**src/rtl/pc_sequencer.sv**
```systemverilog
// Program-counter sequencer: drives instruction fetches through IDLE/FETCH/HOLD,
// selects the next PC (jump > branch > sequential) and redirects on exceptions.
module pc_sequencer #(
   parameter logic [31:0] RESET_PC   = 32'h0000_0000,
   parameter logic [31:0] EXC_VECTOR = 32'h0000_0080
) (
   input  logic        clk,
   input  logic        rst_n,
   output logic [31:0] inc_in,
   input  logic [31:0] inc_out,
   output logic        imem_req,
   output logic [31:0] imem_addr,
   input  logic        imem_ready,
   input  logic        stall,
   input  logic        branch_taken,
   input  logic [31:0] branch_target,
   input  logic        jump,
   input  logic [25:0] jump_index,
   input  logic        exception,
   output logic [31:0] pc_out,
   output logic        fetch_valid,
   output logic [31:0] epc,
   output logic [31:0] fetch_cnt
);

   typedef enum logic [1:0] {StIdle, StFetch, StHold} state_e;

   state_e      state_q, state_d;
   logic [31:0] pc_q, pc_d;
   logic [31:0] epc_q, epc_d;
   logic [31:0] cnt_q, cnt_d;
   logic [31:0] next_pc;

   // Redirect selection; only consumed on an updating edge, so nothing is latched.
   always_comb begin
      next_pc = inc_out;
      if (jump) begin
         next_pc = {inc_out[31:28], jump_index, 2'b00};
      end else if (branch_taken) begin
         next_pc = {branch_target[31:2], 2'b00};
      end
   end

   // Next-state, PC update and fetch handshake; exception overrides everything.
   always_comb begin
      state_d     = state_q;
      pc_d        = pc_q;
      epc_d       = epc_q;
      cnt_d       = cnt_q;
      imem_req    = 1'b0;
      fetch_valid = 1'b0;

      unique case (state_q)
         StIdle: begin
            state_d = StFetch;
         end
         StFetch: begin
            imem_req = 1'b1;
            if (imem_ready) begin
               fetch_valid = 1'b1;
               if (stall) begin
                  state_d = StHold;
               end else begin
                  pc_d = next_pc;
               end
            end
         end
         StHold: begin
            if (!stall) begin
               pc_d    = next_pc;
               state_d = StFetch;
            end
         end
         default: begin
            state_d = StIdle;
         end
      endcase

      // Pending fetch is abandoned: no delivery pulse, no count.
      if (exception) begin
         state_d     = StFetch;
         pc_d        = EXC_VECTOR;
         epc_d       = pc_q;
         fetch_valid = 1'b0;
      end

      if (fetch_valid) begin
         cnt_d = cnt_q + 32'd1;
      end
   end

   // State registers with asynchronous active-low reset.
   always_ff @(posedge clk or negedge rst_n) begin
      if (!rst_n) begin
         state_q <= StIdle;
         pc_q    <= RESET_PC;
         epc_q   <= 32'h0000_0000;
         cnt_q   <= 32'h0000_0000;
      end else begin
         state_q <= state_d;
         pc_q    <= pc_d;
         epc_q   <= epc_d;
         cnt_q   <= cnt_d;
      end
   end

   // All address views are the same registered PC.
   assign pc_out    = pc_q;
   assign imem_addr = pc_q;
   assign inc_in    = pc_q;
   assign epc       = epc_q;
   assign fetch_cnt = cnt_q;

endmodule
```
**config.mk**
```make
export PLATFORM = ihp-sg13g2
export DESIGN_NAME = pc_sequencer
export DESIGN_NICKNAME = d
export VERILOG_FILES = /design/src/rtl/pc_sequencer.sv
export SDC_FILE = /design/constraint.sdc
export NUM_CORES = 1
export LEC_CHECK = 0
export ABC_AREA = 1
export BUFFER_PORTS_ARGS = -buffer_cell sg13g2_buf_2
export CORE_MARGIN = 24
export CORE_UTILIZATION = 43
export DETAILED_ROUTE_END_ITERATION = 10
export PLACE_DENSITY = 0.81
export SLEW_MARGIN = 20
export SYNTH_ARGS = -nofsm -noshare
export SYNTH_HDL_FRONTEND = slang
export SYNTH_SLANG_ARGS = --single-unit
```
**constraint.sdc**
```tcl
create_clock -name clk -period 1.8 [get_ports clk]
set_clock_uncertainty 0.15 [all_clocks]
set_input_delay 0.27 -clock clk [delete_from_list [all_inputs] [get_ports clk]]
set_output_delay 0.27 -clock clk [all_outputs]
set_load 0.02 [all_outputs]
```
==> impl_metrics.ini, run 1 <==
[power]
leakage_nw = 606
vdd_ir_drop_max_uv = 5270
powerDensity_nw_per_um2 = 555

[run_status]
status = finished with violations
failed_checks = fanout limit

[sta]
rsz0062_at_grt = false
setup_ws_ns = 0.110
final_max_slew_viol_count = 0
hold_viol = 0
setup_viol_count_final = 0
slew_headroom_pct = 89.4
max_freq_ghz = 0.592
finalCriticalPeriod_ns = 1.69
fin_crit_sh_pct = 93.9
drv_fanout = 1
max_slew.worst_pin.slew_ns = 0.266
fin_setup_tns_ns = 0

[floorplan]
die_h_microns = 191
tap_cells = 0
die_w_microns = 191
die_area_sq_um = 36500
initial_core_util_pct = 44.1
core_area_sq_um = 19900
num_io_pins = 259
fp-row-count = 37

[global_routing]
overflow = 0
grt_pass1_wl_mm = 35.9
grt_usage_pct = 8.91
grt_max_degree = 17
antenna_found_initial = 0
first_global_vias = 4549

[hold_path]
hp-class = primary input to flip-flop
min_delay_path_depth = 3

[cells_and_area]
areaGrowthSynthToFinish_pct = 33.7
nets = 862
drive_gt1_share_pct = 37.1
n_antenna_cell = 0

[setup_path]
cp_top_family = simple AND/OR/NAND/NOR gates
worstPathRequired_ns = 1.82
cpPeakStageDelay_ns = 0.23
ff2ff_setup_slack_ns = 0.11
reg2regPathDepth = 9
critical_path_depth = 9
critPathMaxFanout = 7
end_kind = flip-flop
cp_slowest_cell = dfrbpq_1
path_buf_inv = 2
critical_path_class = flip-flop to flip-flop
crit_arrival_ns = 1.71
cp-start-kind = flip-flop
cp_cell_sequence = nand2_1, nor3_1, nand3_1, nor3_2, nand4_1, buf_2, nor3_2, buf_2, xor2_1

[yosys]
ys_top_cells_by_area = dfrbpq_1 (55%), mux2_1 (8.7%), a21oi_1 (7.5%), buf_1 (7.4%), o21ai_1 (4.2%)
synth_top_cell_by_area = dfrbpq_1
yosysMostFrequentCell = dfrbpq_1
ys_types = 26
ys_warn_count = 1
synth_top_area_share_pct = 54.7
syn_nets = 620
syn_area_per_cell_sq_um = 16.8
ys_seq_area_share_pct = 54.7
syn_inst = 523
synth_seq_cells = 98
synthTopCellsByCount = dfrbpq_1 (98), buf_1 (90), a21oi_1 (73)
syn-cell-area_sq_um = 8780
yosys_most_used_dff = dfrbpq_1

[cts]
clockBufferDepth = 2
clkTransAtPathRegs_ns = 0.03
clk_latency_ns = 0.30
cts_made_buffers = 17
cts_root_buffer = buf_8
htreeDepth = 4
clock_sinks = 98
cts_tree = built
ctsHoldBuffers = 0

[placed_design]
io_buffers = 256
place.gp.congestion = 0.611
hpwl_mm = 20.6
pre_cts_ws_ns = 0.107

[routing]
dr.pass1.iters = 4
drtIter0Drc = 324
drcViolationCount = 0
finalWirelength_mm = 24.7
avgViaCountPerCell = 5.75
via_count = 4464
wl_per_cell_microns = 31.7
antenna_left = 0

[run]
drv_cap = 0
[area by class of cell]
class | instances | area (sq um)
Fill cell | 1022 | 8200
Sequential cell | 98 | 4800
Multi-Input combinational cell | 291 | 3080
Timing Repair Buffer | 314 | 2800
Clock buffer | 17 | 749
Inverter | 43 | 240
Clock inverter | 14 | 76.2
[worst paths after layout]
check | start | to
setup / recovery | fetch_cnt[0] | fetch_cnt[27]
hold / removal | inc_out[0] | imem_addr[0]
setup reg to reg | fetch_cnt[0] | fetch_cnt[27]
hold reg to reg | fetch_cnt[2] | fetch_cnt[2]
max in group asynchronous | rst_n | imem_addr[26]
min in group asynchronous | rst_n | fetch_cnt[13]
[registers in the layout, indices dropped and copies added (netlist names)]
register / count
epc: 32
fetch_cnt: 32
imem_addr: 32
state_q: 2
[worst min-delay path, stage by stage]
cell,delay [ns]
buf_2,0.06
nand4_1,0.05
o21ai_1,0.05
[power breakdown]
| part | internal, mW | switching, mW |
|---|---|---|
| sequential | 3.26 | 0.154 |
| combinational | 0.453 | 0.633 |
| clock | 1.35 | 0.664 |
[metal layers]
layer,vias up,GRT usage [%],wire length [microns],part of all wire (%)
Metal1,2255,-,-,-
Metal2,2091,24.6,14300,58
Metal3,116,12.4,9640,39
Metal4,2,0.0859,721,2.9
Metal5,-,0,1,0.0041
[through the flow]
step | total power [mW] | area (sq um) | instances | utilization [%] | hold slack, ns
global route | 6.73 | 11700 | 777 | 58.9 | 0.0267
CTS | 6.56 | 11700 | 776 | 58.8 | 0.00424
finish | 6.52 | 11700 | 777 | 58.9 | 0.0205
floorplan | 3.99 | 8780 | 523 | - | 0.169
global placement | 4.50 | 10900 | 745 | 54.7 | 0.123
detailed placement | 4.53 | 10900 | 745 | 54.7 | 0.142
[cells by family (layout without fill, tap and decap cells)]
| family | count (synthesis) | count (layout) | synth area share, % |
|---|---|---|---|
| buf+inv | 134 | 388 | 10.3 |
| compound gates | 116 | 116 | 12.1 |
| simple gates | 114 | 114 | 11.1 |
| flops | 98 | 98 | 54.7 |
| mux | 42 | 42 | 8.68 |
| xor+xnor | 19 | 19 | 3.14 |
[cell usage in the layout (no fill, tap or decap), types with 6 or more instances in the layout]
| cell | instances |
|---|---|
| xnor2_1 | 12 |
| buf_1 | 50 |
| nor2_1 | 26 |
| xor2_1 | 7 |
| nand3_1 | 12 |
| inv_1 | 56 |
| nand2b_1 | 6 |
| buf_16 | 16 |
| dfrbpq_1 | 98 |
| o21ai_1 | 41 |
| nand2_1 | 41 |
| nand4_1 | 9 |
| buf_2 | 261 |
| a21oi_1 | 73 |
| mux2_1 | 42 |
[timing repair]
| item | 4_1_cts | 5_1_grt |
|---|---|---|
| setup buffers | 0 | 1 |
| resized for setup | 0 | 0 |
| setup endpoints to repair | 0 | 1 |
No activity file was read; power rests on OpenSTA's default activity.
==> run 2, diff against run 1 <==
CAP_MARGIN = 20   (was not set)
CORE_UTILIZATION = 52   (was 43)
PLACE_DENSITY = 0.91   (was 0.81)
SETUP_SLACK_MARGIN = 0.1   (was not set)
clock period = 1.98 ns   (was 1.8 ns; I/O delays follow)
==> impl_metrics.ini, run 2 (same netlist as run 1, synthesis figures left out) <==
[run_status]
status = finished with violations
failed_checks = fanout limit

[routing]
metal2Wirelength_mm = 14.6
drtIter0Drc = 293
avgViaCountPerCell = 6.00
wl_metal3_mm = 9.80
antenna_left = 0
drcViolationCount = 0
dr.pass1.iters = 5
wl_per_cell_microns = 32.5
finalWirelength_mm = 25.3
wl_metal4_microns = 899
via_count = 4679

[setup_path]
critical_path_class = flip-flop to flip-flop
worstPathRequired_ns = 2.04
crit_arrival_ns = 1.78
end_kind = flip-flop
cp-start-kind = flip-flop
critPathMaxFanout = 7

[floorplan]
die_h_microns = 178
num_io_pins = 259
initial_core_util_pct = 54.3
core_area_sq_um = 16200
tap_cells = 0
fp-row-count = 33
die_w_microns = 178
die_area_sq_um = 31700

[sta]
final_max_slew_viol_count = 0
rsz0062_at_grt = false
drv_fanout = 1
max_slew.worst_pin.slew_ns = 0.248
fin_crit_sh_pct = 86.7
setup_ws_ns = 0.263
max_freq_ghz = 0.582
setup_viol_count_final = 0
hold_viol = 0
finalCriticalPeriod_ns = 1.72
fin_setup_tns_ns = 0
slew_headroom_pct = 90.1

[power]
combPwrFrac_pct = 18.9
clockPowerShare_pct = 21.7
p_sw_mw = 1.24
p_seq_share_pct = 59.4
intPower_mw = 4.00
total_power_mw = 5.23
swShare_pct = 23.6
powerDensity_nw_per_um2 = 460
leakage_nw = 390
vdd_ir_drop_max_uv = 5410

[cts]
clock_sinks = 98
cts_root_buffer = buf_4
cts_tree = built
htreeDepth = 4
cts_made_buffers = 17
clk_latency_ns = 0.33
clkTransAtPathRegs_ns = 0.04
clockBufferDepth = 2

[global_routing]
grt_usage_pct = 10.6
overflow = 0
grt_max_degree = 17
first_global_vias = 4674
antenna_found_initial = 0
grt_pass1_wl_mm = 36.5
busiest_layer = Metal2
grt_util_metal3_pct = 14.4
grtUsagemetal4_pct = 0
use_metal2_pct = 29.7

[cells_and_area]
layout_commonest_cell = buf_2
post-route-util_pct = 70.3
drive_gt1_share_pct = 36.0
nets = 865
most-common-layout-cells = buf_2 (257), dfrbpq_1 (98), a21oi_1 (73), buf_1 (58), inv_1 (56)
areaGrowthSynthToFinish_pct = 29.4
finish.instance_area_sq_um = 11400
n_antenna_cell = 0

[placed_design]
hpwl_mm = 20.9
placed_cell_area_sq_um = 10800
place.gp.congestion = 0.629
io_buffers = 256
pre_cts_ws_ns = 0.0484

[hold_path]
hp-class = primary input to flip-flop

[run]
drv_cap = 0
==> run 2: cell count changes in the layout (fill, tap and decap cells not counted), sizes merged <==
cell,previous run,this run
buf,331,332
dlygate4sd3,0,2
==> run 2: layout make-up <==
| type | instances | area (sq um) |
|---|---|---|
| Clock inverter | 14 | 76.2 |
| Clock buffer | 17 | 392 |
| Inverter | 43 | 240 |
| Timing Repair Buffer | 317 | 2790 |
| Sequential cell | 98 | 4800 |
| Fill cell | 704 | 4800 |
| Multi-Input combinational cell | 291 | 3080 |
==> run 2: metrics by stage <==
stage | hold WS, ns | instances
after CTS | 0.00849 | 776
final | 0.0219 | 780
after global routing | 0.0107 | 780
after floorplan | 0.169 | 523
after detailed placement | 0.132 | 743
after global placement | 0.122 | 743
==> run 2: path summary, 6_finish.rpt <==
kind | startpoint | end | slack [ns] | depth (start not counted)
worst min-delay path | stall | state_q[1] | 0.02 | 3
worst max-delay path | state_q[1] | fetch_cnt[30] | 0.26 | 10
worst min register to register | fetch_cnt[31] | fetch_cnt[31] | 0.14 | 1
max in group asynchronous | rst_n | epc[31] | 1.09 | 3
worst max register to register | state_q[1] | fetch_cnt[30] | 0.26 | 10
min in group asynchronous | rst_n | epc[27] | 0.04 | 1
==> run 2: layer usage <==
layer | part of all wire (%) | vias up
Metal1 | - | 2261
Metal2 | 58 | 2244
Metal3 | 39 | 172
Metal4 | 3.6 | 2
Metal5 | 0.14 | -
==> run 2: what timing repair did <==
item / CTS / global route
endpoints found under the setup margin: 0 / 12
setup buffers: 0 / 4
gates resized for setup: 0 / 1
hold buffers: 2 / 0
endpoints found under the hold margin: 2 / 0
==> run 2: critical path, cell delays in order (launching register included) <==
cell,delay (ns)
dfrbpq_1,0.23
inv_4,0.04
nand3_1,0.11
nor2_2,0.12
nand3_1,0.13
nor3_2,0.11
nand4_1,0.13
buf_2,0.15
nor3_2,0.21
nand4_1,0.14
nand2_1,0.07
==> run 2: power by group through the flow <==
stage	Sequential, mW	Clock (mW)	Combinational (mW)
floorplan	3.23	0	0.402
global placement	3.12	0	0.959
detailed placement	3.13	0	0.985
CTS	3.11	1.15	0.992
global route	3.13	1.22	1.05
finish	3.11	1.14	0.988
==> run 3, diff against run 2 <==
CORE_UTILIZATION = 50   (was 52)
PLACE_DENSITY = 0.93   (was 0.91)
==> impl_metrics.ini, run 3 (same netlist as run 1, synthesis figures left out) <==
[sta]
finalCriticalPeriod_ns = 1.75
whs_ns = 0.0578
final_max_slew_viol_count = 0
fin_crit_sh_pct = 88.2
hold_viol = 0
fin_setup_tns_ns = 0
drv_fanout = 1
slew_headroom_pct = 90.3
max_freq_ghz = 0.573
rsz0062_at_grt = false
setup_ws_ns = 0.233
max_slew.worst_pin.slew_ns = 0.242
setup_viol_count_final = 0

[cts]
cts_root_buffer = buf_4
cts_made_buffers = 17
clkTransAtPathRegs_ns = 0.04
clockBufferDepth = 2
clk_latency_ns = 0.33
clock_sinks = 98
cts_tree = built
htreeDepth = 4

[run_status]
status = finished with violations
failed_checks = fanout limit

[routing]
drtIter0Drc = 296
dr.pass1.iters = 6
finalWirelength_mm = 25.0
antenna_left = 0
avgViaCountPerCell = 5.94
drcViolationCount = 0
wl_per_cell_microns = 31.9
via_count = 4657

[setup_path]
cpPeakStageDelay_ns = 0.23
crit_arrival_ns = 1.82
cp-start-kind = flip-flop
cp_top_family = simple AND/OR/NAND/NOR gates
cp_slowest_cell = dfrbpq_1
ff2ff_setup_slack_ns = 0.23
r2r_start = fetch_cnt[0]
startpoint = fetch_cnt[0]
worstPathRequired_ns = 2.05
cp_cell_sequence = nand2_1, nor3_2, nand3_1, nor3_2, nand4_1, buf_1, nor3_2, nand3_1, nor2b_1
crit_top_cell = nor3_2
end_kind = flip-flop
critPathMaxFanout = 7
critical_path_class = flip-flop to flip-flop
timing.rr.end = fetch_cnt[21]
path_buf_inv = 1
reg2regPathDepth = 9

[floorplan]
die_w_microns = 181
tap_cells = 0
die_h_microns = 181
core_area_sq_um = 17000
die_area_sq_um = 32600
num_io_pins = 259
fp-row-count = 34
initial_core_util_pct = 51.6

[cells_and_area]
nets = 869
layout_commonest_cell = buf_2
drive_gt1_share_pct = 36.2
most-common-layout-cells = buf_2 (258), dfrbpq_1 (98), a21oi_1 (73), buf_1 (59), inv_1 (56)
n_antenna_cell = 0
n_fill_cell = 784
areaGrowthSynthToFinish_pct = 30.2

[placed_design]
io_buffers = 256
hpwl_mm = 21.0
place.gp.congestion = 0.624
pre_cts_ws_ns = 0.146

[power]
leakage_nw = 439
total_power_mw = 5.24
vdd_ir_drop_max_uv = 11000
powerDensity_nw_per_um2 = 458

[hold_path]
hp-class = primary input to flip-flop
min_delay_path_depth = 4
min_from = imem_ready
min_delay_worst_endpoint = state_q[0]

[global_routing]
grt_usage_pct = 10.0
grt_max_degree = 17
first_global_vias = 4604
grt_pass1_wl_mm = 36.5
antenna_found_initial = 0
overflow = 0

[run]
drv_cap = 0
run 3: cell count changes in the layout (fill, tap and decap cells not counted), sizes merged:
cell and delta:
dlygate4sd3 +1, buf +3
run 3: tightest hold or removal path: stages:
cell and delay (ns):
buf_2 0.06, nand2_1 0.06, inv_1 0.04, o21ai_1 0.05
run 3: per-stage QoR:
stage	instances	area, sq um	utilization (%)
5_1_grt	784	11400	67.1
6_report	784	11400	67.1
4_1_cts	783	11400	67.1
2_1_floorplan	523	8780	-
3_3_place_gp	749	10900	64.0
3_5_place_dp	749	10900	64.0
run 3: timing repair:
item	in CTS	in global routing
setup endpoints to repair	0	11
gates resized for setup	0	1
setup buffers	0	1
hold buffers	3	0
hold endpoints to repair	3	0
run 3: cell type report:
type / instances / area, sq um / area share, %
sequential: 98 / 4800 / 42.0
multi-input combinational: 291 / 3080 / 27.0
timing repair buffer: 321 / 2840 / 24.9
clock buffer: 17 / 392 / 3.43
inverter: 43 / 240 / 2.09
clock inverter: 14 / 76.2 / 0.667
run 3: how the worst max path moves through the flow:
stage / to / slack (ns) / depth (start not counted)
finish: fetch_cnt[21] / 0.23 / 9
global route: fetch_cnt[22] / 0.08 / 9
CTS: fetch_cnt[29] / 0.16 / 9
detailed placement: fetch_cnt[29] / 0.15 / 11
global placement: fetch_cnt[30] / 0.22 / 11
floorplan: fetch_cnt[30] / 0.16 / 10
run 3: report_power, final:
part           switching [mW]  internal (mW)
Clock                   0.504          0.631
Sequential              0.146           2.96
Combinational           0.587          0.412
run 3: layer usage:
metal	wire [microns]	global-route usage, %	up-vias
Metal4	1080	0.109	2
Metal3	9420	13.2	171
Metal1	-	-	2277
Metal5	12	0	-
Metal2	14500	28.6	2207
